File: config.mk
export PLATFORM = ihp-sg13g2
export DESIGN_NAME = reg_dump_reader_flat
export DESIGN_NICKNAME = d
export VERILOG_FILES = /design/src/rtl/reg_dump_reader_pkg.sv /design/src/rtl/reg_dump_reader_if.sv /design/src/rtl/reg_dump_reader.sv /design/src/flat_wrapper.sv
export SDC_FILE = /design/constraint.sdc
export NUM_CORES = 1
export LEC_CHECK = 0
export BUFFER_PORTS_ARGS = -buffer_cell sg13g2_buf_2
export CORE_UTILIZATION = 45
export DETAILED_ROUTE_END_ITERATION = 8
export PLACE_DENSITY = 0.84
export SYNTH_ARGS = -nofsm -noshare
export SYNTH_HDL_FRONTEND = slang
export SYNTH_SLANG_ARGS = --single-unit
File: constraint.sdc
create_clock -name clk -period 1.05 [get_ports clk]
set_input_delay 0.21 -clock clk [delete_from_list [all_inputs] [get_ports clk]]
set_output_delay 0.21 -clock clk [all_outputs]
set_load 0.1 [all_outputs]
File: src/rtl/reg_dump_reader_pkg.sv
// Shared types and sizing for the integer register-file dump reader.
package reg_dump_reader_pkg;

  localparam int REG_NUM    = 32;
  localparam int REG_ADDR_W = 5;
  localparam int REG_DATA_W = 64;

  typedef enum logic [1:0] {
    IDLE,
    READ,
    SEND,
    DONE
  } reg_dump_state_t;

  typedef struct packed {
    logic [REG_ADDR_W-1:0] idx;
    logic [REG_DATA_W-1:0] data;
  } reg_dump_beat_t;

endpackage

File: src/rtl/reg_dump_reader_if.sv
// Beat channel from the dump reader to the difftest/trace consumer.
interface reg_dump_reader_if;
  import reg_dump_reader_pkg::*;

  // A beat transfers on a clock edge where out_valid && out_ready. Once raised,
  // out_valid stays high and out_idx/out_data stay stable until that transfer.
  logic                  out_valid;
  logic                  out_ready;
  logic [REG_ADDR_W-1:0] out_idx;
  logic [REG_DATA_W-1:0] out_data;

  modport master (output out_valid, output out_idx, output out_data, input out_ready);
  modport slave  (input out_valid, input out_idx, input out_data, output out_ready);

endinterface

File: src/rtl/reg_dump_reader.sv
// Walks x0..x31 through one combinational regfile read port and streams (idx, value) beats.
// Optional macro REG_DUMP_SKIP_ZERO_EN: zero-valued registers (and x0) emit no beat.
module reg_dump_reader
  import reg_dump_reader_pkg::*;
(
  input  logic                  clk,
  input  logic                  rst_n,
  input  logic                  start,
  input  logic                  abort,
  output logic                  busy,
  output logic                  done,
  output logic [REG_ADDR_W-1:0] rd_addr,
  input  logic [REG_DATA_W-1:0] rd_data,
  reg_dump_reader_if.master     out_if,
  output reg_dump_state_t       dbg_state
);

  localparam logic [REG_ADDR_W-1:0] LAST_IDX = REG_ADDR_W'(REG_NUM - 1);

  reg_dump_state_t       r_state;
  logic [REG_ADDR_W-1:0] r_idx;
  reg_dump_beat_t        r_beat;
  logic                  r_valid;
  logic                  r_busy;
  logic                  r_done;

  logic w_last;
  logic w_skip;

  assign w_last = (r_idx == LAST_IDX);

`ifdef REG_DUMP_SKIP_ZERO_EN
  assign w_skip = (rd_data == '0) || (r_idx == '0);
`else
  assign w_skip = 1'b0;
`endif

  always_ff @(posedge clk or negedge rst_n) begin
    if (!rst_n) begin
      r_state <= IDLE;
      r_idx   <= '0;
      r_beat  <= '0;
      r_valid <= 1'b0;
      r_busy  <= 1'b0;
      r_done  <= 1'b0;
    end else begin
      r_done <= 1'b0;
      if (abort) begin
        r_state <= IDLE;
        r_idx   <= '0;
        r_valid <= 1'b0;
        r_busy  <= 1'b0;
      end else begin
        case (r_state)
          IDLE: begin
            if (start) begin
              r_state <= READ;
              r_idx   <= '0;
              r_busy  <= 1'b1;
            end
          end
          READ: begin
            // Snapshot taken here: the value present during this READ cycle is what streams out.
            if (w_skip) begin
              if (w_last) begin
                r_state <= DONE;
                r_done  <= 1'b1;
              end else begin
                r_idx <= r_idx + 1'b1;
              end
            end else begin
              r_beat.idx  <= r_idx;
              r_beat.data <= rd_data;
              r_valid     <= 1'b1;
              r_state     <= SEND;
            end
          end
          SEND: begin
            if (out_if.out_ready) begin
              r_valid <= 1'b0;
              if (w_last) begin
                r_state <= DONE;
                r_done  <= 1'b1;
              end else begin
                r_idx   <= r_idx + 1'b1;
                r_state <= READ;
              end
            end
          end
          DONE: begin
            r_state <= IDLE;
            r_busy  <= 1'b0;
          end
          default: begin
            r_state <= IDLE;
            r_busy  <= 1'b0;
            r_valid <= 1'b0;
          end
        endcase
      end
    end
  end

  assign rd_addr         = r_idx;
  assign busy            = r_busy;
  assign done            = r_done;
  assign out_if.out_valid = r_valid;
  assign out_if.out_idx  = r_beat.idx;
  assign out_if.out_data = r_beat.data;
  assign dbg_state       = r_state;

endmodule

File: src/flat_wrapper.sv
// flat-port wrapper written by rule: the top's interface ports become plain ports
module reg_dump_reader_flat import reg_dump_reader_pkg::*;
  (clk, rst_n, start, abort, busy, done, rd_addr, rd_data, dbg_state, out_if_out_valid, out_if_out_idx, out_if_out_data, out_if_out_ready);
  reg_dump_reader_if out_if_i ();
  input  logic clk;
  input  logic rst_n;
  input  logic start;
  input  logic abort;
  output logic busy;
  output logic done;
  output logic [REG_ADDR_W-1:0] rd_addr;
  input  logic [REG_DATA_W-1:0] rd_data;
  output reg_dump_state_t dbg_state;
  output wire logic [$bits(out_if_i.out_valid)-1:0] out_if_out_valid;
  output wire logic [$bits(out_if_i.out_idx)-1:0] out_if_out_idx;
  output wire logic [$bits(out_if_i.out_data)-1:0] out_if_out_data;
  input wire logic [$bits(out_if_i.out_ready)-1:0] out_if_out_ready;
  assign out_if_out_valid = out_if_i.out_valid;
  assign out_if_out_idx = out_if_i.out_idx;
  assign out_if_out_data = out_if_i.out_data;
  assign out_if_i.out_ready = out_if_out_ready;
  reg_dump_reader u_core (.clk(clk), .rst_n(rst_n), .start(start), .abort(abort), .busy(busy), .done(done), .rd_addr(rd_addr), .rd_data(rd_data), .out_if(out_if_i), .dbg_state(dbg_state));
endmodule
* Word-level counts from Yosys, hierarchy flattened
Cells that the tools add are included.
** Word-level totals
- Bits of input ports :: 69
- ROM bits :: 0
- Logic and storage cells :: 45
- RAM bits :: 0
- Latch bits :: 0
- Memories :: 0
- Register bits after elaboration :: 79
** Cells by class
- Equality and inequality tests :: 7
- Multiplexer cells :: 20
- Reductions and logical operators :: 9
- Magnitude comparators :: 0
- $add $sub $neg :: 1
- Multipliers :: 0
- Shift operators :: 0
- Bitwise operators :: 1
- Div/mod/pow operators :: 0
** Operators by type and width (count)
- $mux 5 :: 4
- $pmux 5 s2 :: 1
- $ne 3x3->1 const B :: 3
- $reduce_bool 3->1 :: 3
- $mux 1 :: 8
- $mux 2 :: 4
- $pmux 2 s4 :: 1
- $reduce_and 2->1 :: 4
- $add 5x1->5 const B :: 1
- $eq 5x5->1 const B :: 1
- $eq 2x2->1 const B :: 2
- $pmux 1 s2 :: 2
- $reduce_and 4->1 :: 1
- $eq 2x1->1 const B :: 1
- $logic_not 2->1 :: 1
- $not 1->1 :: 1

* Logic depth before layout (Yosys ltp)
Gate-level depths: netlist of the first run.
- Depth after elaboration :: 5
- Mapped depth :: 6

* Least setup slack after synthesis of the first run
No wires, ideal clock.
- Path type :: register to register
- Start :: register u_core.r_state[0], in the netlist u_core.dbg_state[0]
- End :: register u_core.r_beat, in the netlist u_core.out_if.out_idx[0]
- Arrival :: 1170 ps
- Stages on the path, launching flop included :: 7
- Slack :: -247 ps
- Cells stage by stage :: dfrbpq_1 > buf_16 > inv_8 > nor3_2 > buf_8 > buf_16 > mux2_1
** Between the ends
- Cells in the longest elaborated chain, start to end :: 2
** Ends and longest elaborated chain
- start: declaration :: RTL line reg_dump_reader.sv:20 : reg_dump_state_t r_state;
- start signal: assignment :: RTL line reg_dump_reader.sv:40 : r_state <= IDLE;
- start signal: assignment :: RTL line reg_dump_reader.sv:49 : r_state <= IDLE;
- start signal: assignment :: RTL line reg_dump_reader.sv:57 : r_state <= READ;
- $eq 2x1->1 :: RTL line reg_dump_reader.sv:54 : case (r_state)
- $reduce_and 2->1 (no line)
- end: declaration :: RTL line reg_dump_reader.sv:22 : reg_dump_beat_t r_beat;
Every way passes these cells.
A chain may end at the register's enable or synchronous reset.

* Final worst setup path of the first run
- Start :: register u_core.r_state[0], in the netlist u_core.dbg_state[0]
- End :: register u_core.r_beat, in the netlist u_core.out_if.out_data[37]
Same word-level chain as after synthesis.

==> results of run 1 <==
## sequential cells by signal (all words and copies together) (netlist names)
| signal | count |
|---|---|
| u_core.out_if.out_idx | 5 |
| u_core.done | 1 |
| u_core.busy | 1 |
| u_core.rd_addr | 5 |
| u_core.out_if.out_data | 64 |
| u_core.out_if.out_valid | 1 |
| u_core.dbg_state | 2 |
## Yosys cell counts, types with 2 or more instances
master	n
inv_1	4
a21o_1	2
nand2b_1	5
nor3_2	2
nor3_1	3
buf_16	8
dfrbpq_1	79
o21ai_1	5
nand2_1	5
a22oi_1	3
a21oi_1	5
nor2_1	9
mux2_1	70
## where the power goes
| group | internal [mW] | switching (mW) | total, mW |
|---|---|---|---|
| sequential | 5.01 | 0.248 | 5.26 |
| clock | 1.30 | 0.822 | 2.12 |
| combinational | 0.879 | 2.95 | 3.83 |
| total | 7.19 | 4.02 | 11.2 |
## worst register-to-register path, stage delays in order, from the launching register on
cell and delay, ps:
dfrbpq_2 240, inv_8 40, nor3_2 140, buf_8 140, buf_2 140, mux2_1 190
## what timing repair did
item                                    4_1_cts  5_1_grt
gates cloned                                  0        0
setup buffers                                 0        0
gates resized for setup                       8        4
endpoints found under the setup margin        3        4
## worst max path at each step
| stage | from | to |
|---|---|---|
| 6_report | u_core.dbg_state[0] | u_core.out_if.out_data[37] |
| 5_1_grt | u_core.dbg_state[0] | u_core.out_if.out_data[37] |
| 4_1_cts | u_core.rd_addr[0] | rd_addr[0] |
| 3_5_place_dp | abort | u_core.out_if.out_data[61] |
| 3_3_place_gp | abort | u_core.out_if.out_data[61] |
| 2_1_floorplan | u_core.dbg_state[0] | u_core.out_if.out_data[0] |
## cells by family after synthesis
logic type             after synthesis
multiplexers                        70
AO/OA/AOI/OAI                       16
flip-flops                          79
AND/OR/NAND/NOR                     31
buffers and inverters               15
## cell type report
class                   instances  area (µm²)  area share (%)
flip-flops and latches         79        3880            49.1
inverters                       5        39.9           0.505
clock buffers                  31         494            6.24
multi-input cells             117        1720            21.7
repair buffers                177        1770            22.4
clock inverters                 1        5.44          0.0688
## metal layers
layer | vias to the layer above | routed length (µm) | share of wire (%)
Metal2 | 1033 | 6260 | 52
Metal5 | - | 0 | 0
Metal1 | 1191 | - | -
Metal3 | 21 | 5580 | 47
Metal4 | 0 | 134 | 1.1
==> summary.md, run 1 <==
| Metric | Value |
|---|---|
| Outcome | finished, violations left |
| Failing checks | fanout limit |
| Grt Metal4 use | 0.0815% |
| Seq/Total Area, Yosys | 64.2% |
| Global-route wire length before repair | 17400 µm |
| Biggest area consumer among synthesized cells | dfrbpq_1 |
| Clock Latency Late Sink | 340 ps |
| TritonCTS clock tree | done |
| Setup CP Type | flip-flop to flip-flop |
| CP Cell Sequence | inv_8 > nor3_2 > buf_8 > buf_2 > mux2_1 |
| CTS root buf | buf_4 |
| Lkg Pwr | 390 nW |
| Reg clk slew, reported paths | 30 ps |
| Hold Crit Class | primary input to flip-flop |
| Worst Tran Pin Value | 230 ps |
| Slew Viols, Final | 0 |
| Final wirelength | 12000 µm |
| DRT iter0 DRCs | 154 |
| Syn nets | 280 |
| Layout cell share with drive strength beyond 1 | 47.6% |
| DR pass1 iterations | 4 |
| FF-to-FF path depth | 5 |
| Final setup TNS | 0 ps |
| Total GRT Usage | 7.12% |
| Arr. time, crit path | 1220 ps |
| Layout area overhead | 31.3% |
| Fmax | 995 MHz |
| Post-route cell area | 7910 µm² |
| Largest net degree at the start of global routing | 17 |
| Routability-driven placement congestion ratio | 0.531 |
| Via count | 2245 |
| Worst setup EP type | flip-flop |
| Power consumption | 11.2 mW |
| Max-cap violations | 0 |
| Min Tclk post-route | 1000 ps |
| Critical R2R Launch | u_core.dbg_state[0] |
| WP buf/inv | 3 |
| Post-synthesis cell area | 6020 µm² |
| Mux contribution to synthesized area | 21.1% |
| Simple-Gate Fraction of Synth Area | 4.76% |
| Clk sinks | 79 |
| Clock Path Buffers | 2 |
| Hold slack final | 62.2 ps |
| GR Layer Usage Metal2 | 17.1% |
| Hold path startpoint | rd_data[42] |
| Core area | 13100 µm² |
| Initial antenna violation count | 0 |
| Slew margin rel. | 90.8% |
| Post-cts hold buffer count | 0 |
| Setup violations, final | 0 |
| Die H | 151 µm |
| Crit path max fanout | 8 |
| Main combinational cell family by area after synthesis | multiplexers |
| Setup Skew | 4.10 ps |
| Core Rows | 30 |
| Post-synth top flop | dfrbpq_1 |
| Placed cell count | 379 |
| Die Area | 22700 µm² |
| Worst Hold Depth | 2 |
| Post-synthesis compound-gate area fraction | 2.71% |
| Worst reg2reg path endpoint | u_core.out_if.out_data[37] |
| Pre-CTS setup slack | 24.7 ps |
| Antenna cells | 0 |
| Max-fanout violation count | 1 |
| Worst VDD drop | 0.0131 V |
| Ports | 148 |
| Total stage count of the critical path | 5 |
| Gr busiest metal | Metal2 |
| Via/cell ratio | 5.48 |
| Post-Syn Area per Cell | 28.5 µm² |
| Commonest non-fill, non-tap cell in the layout | buf_2 |
| Wire per inst | 29.2 µm |
| Antenna-violating nets left | 0 |
| Top Family by Delay on Critical Path | buffers and inverters |
| Number of CTS-inserted buffers | 17 |
| Fill count | 640 |
| #FFs+latches synth | 79 |
| Final hold vios | 0 |
| Vias in the first global route | 2480 |
| Post-synthesis xor/xnor area fraction | 0% |
| Post-synth top area share | 64.2% |
| YS warnings | 1 |
| Synth Instances | 211 |
| Non-Filler Instances | 410 |
| Flop2flop setup slack | 50 ps |
| Most frequent cells in the layout | buf_2 (152), dfrbpq_1 (72), mux2_1 (70) |
| Critical-path top delay cell | dfrbpq_2 |
| NumNets Final | 466 |
| DRC Markers | 0 |
| # H-tree levels | 4 |
| Synth area leaders | dfrbpq_1 (64%), mux2_1 (21%), buf_16 (6.0%), nor2_1 (1.1%), a21oi_1 (0.75%) |
| Starting Density | 46.1% |
| Tap cells | 0 |
| WHS Endpoint | u_core.out_if.out_data[42] |
| Area after DPL | 7340 µm² |
| Final core utilization | 60.6% |
| DP HPWL | 9570 µm |
| Pwr/cell area | 1420 nW/µm² |
| Die Span X | 151 µm |
| Total gr overflow | 0 |
| Metal3 GRT Util | 11.8% |
| Required time of the critical path | 1260 ps |
| Final worst-path setup slack | 45.3 ps |
| CP max stage delay | 240 ps |
| Tcrit/Tclk final | 95.7% |
| Netlist cell types | 24 |
| Port-buffer cells | 147 |
| CP Launch Type | flip-flop |
Note: power is estimated with default switching activity, not from simulation.
==> run 2: changes to the inputs <==
--- a/config.mk
+++ b/config.mk
@@ -7,6 +7,7 @@
 export LEC_CHECK = 0
 export BUFFER_PORTS_ARGS = -buffer_cell sg13g2_buf_2
 export CORE_UTILIZATION = 45
+export CTS_BUF_LIST = sg13g2_buf_16
 export DETAILED_ROUTE_END_ITERATION = 8
 export PLACE_DENSITY = 0.84
 export SYNTH_ARGS = -nofsm -noshare
==> summary.md, run 2 (synthesis gave the netlist of run 1 again) <==
| Metric | Value |
|---|---|
| Antenna cells | 0 (unchanged) |
| Total GRT Usage | 7.17% (+0.054 points) |
| Setup violations, final | 0 (unchanged) |
| Reg clk slew, reported paths | 20 ps (about the same) |
| Setup bufs post-CTS | 0 (unchanged) |
| Pwr/cell area | 1520 nW/µm² (+7.3%) |
| DRC Markers | 0 (unchanged) |
| # H-tree levels | 4 (unchanged) |
| DRT iter0 DRCs | 86 (-44%) |
| Slew margin rel. | 90.7% (-0.10 points) |
| Metal3 routed wirelength | 5630 µm (+0.88%) |
| Placed cell count | 379 (unchanged) |
| Post-route cell area | 8200 µm² (+3.7%) |
| Wire per inst | 29.6 µm (+1.5%) |
| Slew Viols, Final | 0 (unchanged) |
| Max-fanout violation count | 1 (unchanged) |
| Worst setup EP type | flip-flop |
| Lkg Pwr | 384 nW (-1.5%) |
| Max-cap violations | 0 (unchanged) |
| Clk sinks | 79 (unchanged) |
| Metal4 Wirelength | 26 µm (-81%) |
| NumNets Final | 467 (+0.21%) |
| Via count | 2226 (-0.85%) |
| Area after DPL | 7340 µm² (unchanged) |
| Number of CTS-inserted buffers | 17 (unchanged) |
| DP HPWL | 9570 µm (unchanged) |
| Final wirelength | 12200 µm (+1.7%) |
| Total gr overflow | 0 (unchanged) |
| Initial antenna violation count | 0 (unchanged) |
| Clock Latency Late Sink | 210 ps (-130 ps) |
| Layout cell share with drive strength beyond 1 | 47.2% (-0.36 points) |
| Number of flip-flops in the largest register | 64 (unchanged) |
| Largest net degree at the start of global routing | 17 (unchanged) |
| CTS root buf | buf_16 |
| Setup Skew | 4.32 ps (+0.225 ps) |
| RSZ-0062 raised after global routing | false |
| Die Area | 22700 µm² (unchanged) |
| Outcome | finished, violations left |
| Min Tclk post-route | 995 ps (-10.2 ps) |
| Crit path max fanout | 8 (unchanged) |
| Core area | 13100 µm² (unchanged) |
| Vias in the first global route | 2488 (+0.32%) |
| Metal2 Wirelength | 6520 µm (+4.2%) |
| Routability-driven placement congestion ratio | 0.531 (unchanged) |
| Antenna-violating nets left | 0 (unchanged) |
| Most frequent cells in the layout | buf_2 (155), dfrbpq_1 (72), mux2_1 (70) |
| Die H | 151 µm (unchanged) |
| Via/cell ratio | 5.42 (-1.1%) |
| Hold Crit Class | primary input to flip-flop |
| Post-cts hold buffer count | 0 (unchanged) |
| Worst Tran Pin Value | 232 ps (+2.57 ps) |
| Layout area overhead | 36.2% |
| Starting Density | 46.1% (unchanged) |
| Worst VDD drop | 0.0134 V (+1.9%) |
| Port-buffer cells | 147 (unchanged) |
| Required time of the critical path | 1130 ps (-130 ps) |
| Final setup TNS | 0 ps (unchanged) |
| TritonCTS clock tree | done |
| Arr. time, crit path | 1080 ps (-140 ps) |
| Non-Filler Instances | 411 (+0.24%) |
| DR pass1 iterations | 4 (unchanged) |
| FF-to-FF path depth | 4 (-1) |
| Final hold vios | 0 (unchanged) |
| Failing checks | fanout limit |
| Die Span X | 151 µm (unchanged) |
| Setup CP Type | flip-flop to flip-flop |
| Ports | 148 (unchanged) |
| Tap cells | 0 (unchanged) |
| Core Rows | 30 (unchanged) |
| Clock Path Buffers | 2 (unchanged) |
| Worst Hold Depth | 2 (unchanged) |
| Global-route wire length before repair | 17700 µm (+1.7%) |
| Fmax | 1010 MHz (+1.0%) |
| Tcrit/Tclk final | 94.7% (-0.97 points) |
| Commonest non-fill, non-tap cell in the layout | buf_2 |
| CP Launch Type | flip-flop |
| Fill count | 598 (-6.6%) |
-- run 2: changes by cell type in the layout (fill, tap and decap cells not counted), sizes merged --
cell  before  now
inv        6   20
buf      208  195
-- run 2: per-layer routing --
metal   vias to the layer above  share of wire (%)  track usage, %
Metal4                        0               0.21               0
Metal3                        8                 46            11.7
Metal2                     1024                 54            17.7
Metal1                     1194                  -               -
Metal5                        -                  0               0
-- run 2: metrics by stage --
stage	util, %	hold slack, ps	total power [mW]	setup WS (ps)
finish	62.8	188	12.5	55.4
global placement	56.2	298	9.09	49.8
global route	62.8	172	12.8	5.45
floorplan	-	307	8.31	-31.4
CTS	62.7	170	12.6	11.4
detailed placement	56.2	299	9.13	24.7
-- run 2: path summary, 6_finish.rpt --
kind                                      from                          to  slack (ps)
min reg2reg                  u_core.rd_addr[4]           u_core.rd_addr[4]         310
max                        u_core.dbg_state[1]   u_core.out_if.out_data[6]          60
min in group asynchronous                rst_n  u_core.out_if.out_data[59]         280
max reg2reg                u_core.dbg_state[1]   u_core.out_if.out_data[6]          60
min                                 rd_data[0]   u_core.out_if.out_data[0]         190
max in group asynchronous                rst_n           u_core.rd_addr[3]         480
-- run 2: report_power, final --
group | internal, mW | total, mW | switching (mW)
combinational | 0.864 | 3.82 | 2.95
clock | 2.38 | 3.38 | 1.01
sequential | 5.02 | 5.27 | 0.252
total | 8.26 | 12.5 | 4.21
-- run 2: area by class of cell --
cell class              count  area, µm²  area share [%]
flip-flops and latches     79       3880            47.3
multi-input cells         117       1720            21.0
repair buffers            178       1710            20.8
clock buffers              17        771            9.40
clock inverters            15       81.6           0.995
inverters                   5       39.9           0.487
-- run 2: critical path: stages, from the launching register on --
cell      delay [ps]
dfrbpq_2         210
nor3_2           160
buf_8            130
buf_1            150
mux2_1           210
-- run 2: what timing repair did --
item / 4_1_cts / 5_1_grt
setup endpoints to repair: 1 / 3
cloned: 0 / 0
resized for setup: 1 / 2
==> run 3: changes to the inputs <==
--- a/config.mk
+++ b/config.mk
@@ -5,11 +5,12 @@
 export SDC_FILE = /design/constraint.sdc
 export NUM_CORES = 1
 export LEC_CHECK = 0
+export ABC_AREA = 1
 export BUFFER_PORTS_ARGS = -buffer_cell sg13g2_buf_2
 export CORE_UTILIZATION = 45
 export CTS_BUF_LIST = sg13g2_buf_16
 export DETAILED_ROUTE_END_ITERATION = 8
-export PLACE_DENSITY = 0.84
+export PLACE_DENSITY = 0.85
 export SYNTH_ARGS = -nofsm -noshare
 export SYNTH_HDL_FRONTEND = slang
 export SYNTH_SLANG_ARGS = --single-unit
==> summary.md, run 3 <==
| Metric | Value |
|---|---|
| Core Rows | 29 (-3.3%) |
| Pwr/cell area | 1560 nW/µm² (+2.8%) |
| NumNets Final | 485 (+3.9%) |
| Internal Power | 8.34 mW (+1.0%) |
| Metal3 routed wirelength | 5140 µm (-8.6%) |
| Max-cap violations | 0 (unchanged) |
| Port-buffer cells | 147 (unchanged) |
| Worst setup EP type | flip-flop |
| Total gr overflow | 0 (unchanged) |
| Layout area overhead | 43.2% |
| Vias in the first global route | 2502 (+0.56%) |
| Failing checks | fanout limit |
| Max-fanout violation count | 1 (unchanged) |
| Lkg Pwr | 329 nW (-14%) |
| Fmax | 1010 MHz (+0.90%) |
| Biggest area consumer among synthesized cells | dfrbpq_1 |
| Most frequent cells in the layout | buf_2 (160), dfrbpq_1 (72), mux2_1 (66) |
| Synth area leaders | dfrbpq_1 (68%), mux2_1 (21%), nand2_1 (2.5%), nor2_1 (1.7%), nand3_1 (1.4%) |
| Min Tclk post-route | 986 ps (-8.90 ps) |
| Layout cell share with drive strength beyond 1 | 45.0% (-2.2 points) |
| Antenna cells | 0 (unchanged) |
| Outcome | finished, violations left |
| Syn nets | 289 (+3.2%) |
| Clk sinks | 79 (unchanged) |
| Hold Crit Class | primary input to flip-flop |
| YS warnings | 1 (unchanged) |
| Initial antenna violation count | 0 (unchanged) |
| Setup violations, final | 0 (unchanged) |
| Reg area | 3880 µm² (unchanged) |
| Post-synth top area share | 68.0% (+3.7 points) |
| Crit path max fanout | 8 (unchanged) |
| DP HPWL | 9890 µm (+3.4%) |
| Total GRT Usage | 7.82% (+0.65 points) |
| Routability-driven placement congestion ratio | 0.502 (-5.4%) |
| DRT iter0 DRCs | 105 (+22%) |
| Setup bufs post-CTS | 0 (unchanged) |
| Hold slack final | 171 ps (-17.7 ps) |
| Post-synth top flop | dfrbpq_1 |
| Flop pwr share | 41.9% (-0.4 points) |
| Seq/Total Area, Yosys | 68.0% (+3.7 points) |
| Tcrit/Tclk final | 93.9% (-0.85 points) |
| Post-synthesis cell area | 5690 µm² (-5.5%) |
| Setup Skew | 9.09 ps (+4.77 ps) |
| Critical-path top delay cell | buf_1 |
| TritonCTS clock tree | done |
| CP Cell Sequence | inv_2 > nand3_1 > buf_4 > buf_1 > mux2_1 |
| Die H | 147 µm (-2.1%) |
| Setup CP Type | flip-flop to flip-flop |
| Placed cell count | 397 (+4.7%) |
| Post-route cell area | 8160 µm² (-0.58%) |
| Clock Path Buffers | 2 (unchanged) |
| Final worst-path setup slack | 64.3 ps (+8.90 ps) |
| DRC Markers | 0 (unchanged) |
| Wire per inst | 29.2 µm (-1.2%) |
| #FFs+latches synth | 79 (unchanged) |
| Flop2flop setup slack | 60 ps (about the same) |
| Final wirelength | 12500 µm (+3.1%) |
| Core area | 12300 µm² (-6.2%) |
| Pre-CTS setup slack | -23.1 ps (-47.8 ps) |
| Netlist cell types | 16 (-33%) |
| Required time of the critical path | 1140 ps (about the same) |
| Arr. time, crit path | 1080 ps (about the same) |
| Via/cell ratio | 5.30 (-2.1%) |
| Post-Syn Area per Cell | 25.9 µm² (-9.3%) |
| Non-Filler Instances | 429 (+4.4%) |
| Final setup TNS | 0 ps (unchanged) |
| Post-CTS Resized | 0 (-1) |
| Antenna-violating nets left | 0 (unchanged) |
| Fill count | 572 (-4.3%) |
| CTS root buf | buf_16 |
| Largest net degree at the start of global routing | 17 (unchanged) |
| Final core utilization | 66.5% (+3.7 points) |
| RSZ-0062 raised after global routing | false |
| Starting Density | 46.4% (+0.33 points) |
| Worst VDD drop | 0.0273 V (+100%) |
| Synth Instances | 220 (+4.3%) |
| Commonest cells in the netlist | dfrbpq_1 (79), mux2_1 (66), nand2_1 (20) |
| Number of flip-flops in the largest register | 64 (unchanged) |
| Via count | 2275 (+2.2%) |
| Post-cts hold buffer count | 0 (unchanged) |
| Area after DPL | 7300 µm² (-0.47%) |
| Metal4 Wirelength | 58 µm (+120%) |
| Sw Pwr | 4.40 mW (+4.4%) |
| Ports | 148 (unchanged) |
| Metal2 Wirelength | 7350 µm (+13%) |
| Worst Tran Pin Value | 246 ps (+13.8 ps) |
| CP max stage delay | 230 ps (+20 ps) |
| Clock share of power | 26.7% (-0.4 points) |
| Comb pwr share | 31.5% (+0.9 points) |
| Reg clk slew, reported paths | 20 ps (about the same) |
| Number of CTS-inserted buffers | 17 (unchanged) |
| Global-route wire length before repair | 18500 µm (+4.5%) |
| Tap cells | 0 (unchanged) |
| Power consumption | 12.7 mW (+2.2%) |
| Slew margin rel. | 90.2% (-0.55 points) |
| Die Span X | 147 µm (-2.1%) |
| Final hold vios | 0 (unchanged) |
| Die Area | 21800 µm² (-4.2%) |
| Most common cell in the netlist | dfrbpq_1 |
| Switching Fraction | 34.5% (+0.75 points) |
| Area occupied by multi-input gates | 1700 µm² (-1.2%) |
| DR pass1 iterations | 4 (unchanged) |
| Clock Latency Late Sink | 210 ps (about the same) |
| # H-tree levels | 4 (unchanged) |
| CP Launch Type | flip-flop |
| Slew Viols, Final | 0 (unchanged) |
| Commonest non-fill, non-tap cell in the layout | buf_2 |
-- run 3: worst max-delay path, delay by kind of cell, from the launching register on --
kind,cells,cell delay (ps)
buffers and inverters,3,400
multiplexers,1,220
flip-flops,1,210
AND/OR/NAND/NOR,1,50
-- run 3: worst paths after layout --
check | startpoint | endpoint | depth (start not counted)
hold / removal | abort | u_core.busy | 2
setup reg to reg | u_core.dbg_state[1] | u_core.out_if.out_data[54] | 5
min in group asynchronous | rst_n | u_core.out_if.out_data[52] | 1
hold reg to reg | u_core.out_if.out_valid | u_core.out_if.out_valid | 2
max in group asynchronous | rst_n | u_core.out_if.out_data[41] | 3
setup / recovery | u_core.dbg_state[1] | u_core.out_if.out_data[54] | 5
-- run 3: routing by layer --
layer / vias to the layer above / part of all wire (%) / track usage [%]
Metal1: 1231 / - / -
Metal2: 1034 / 59 / 20.7
Metal3: 10 / 41 / 11.7
Metal4: 0 / 0.46 / 0
Metal5: - / 0 / 0
-- run 3: final cells by class --
type,count,area share [%]
timing repair buffer,185,20.5
sequential,79,47.6
clock buffer,17,9.45
inverter,8,0.578
multi-input combinational,125,20.8
clock inverter,15,1.00
-- run 3: logic make-up after synthesis --
| group | synth area share (%) |
|---|---|
| AO/OA/AOI/OAI | 1.05 |
| buffers and inverters | 2.17 |
| flip-flops | 68.0 |
| multiplexers | 21.4 |
| AND/OR/NAND/NOR | 7.43 |
-- run 3: power by group through the flow --
stage | clock, mW | sequential (mW) | combinational (mW)
global placement | 0 | 5.33 | 4.00
floorplan | 0 | 7.94 | 0.515
CTS | 3.43 | 5.35 | 4.04
global route | 3.55 | 5.40 | 4.13
finish | 3.40 | 5.34 | 4.01
detailed placement | 0 | 5.36 | 4.02
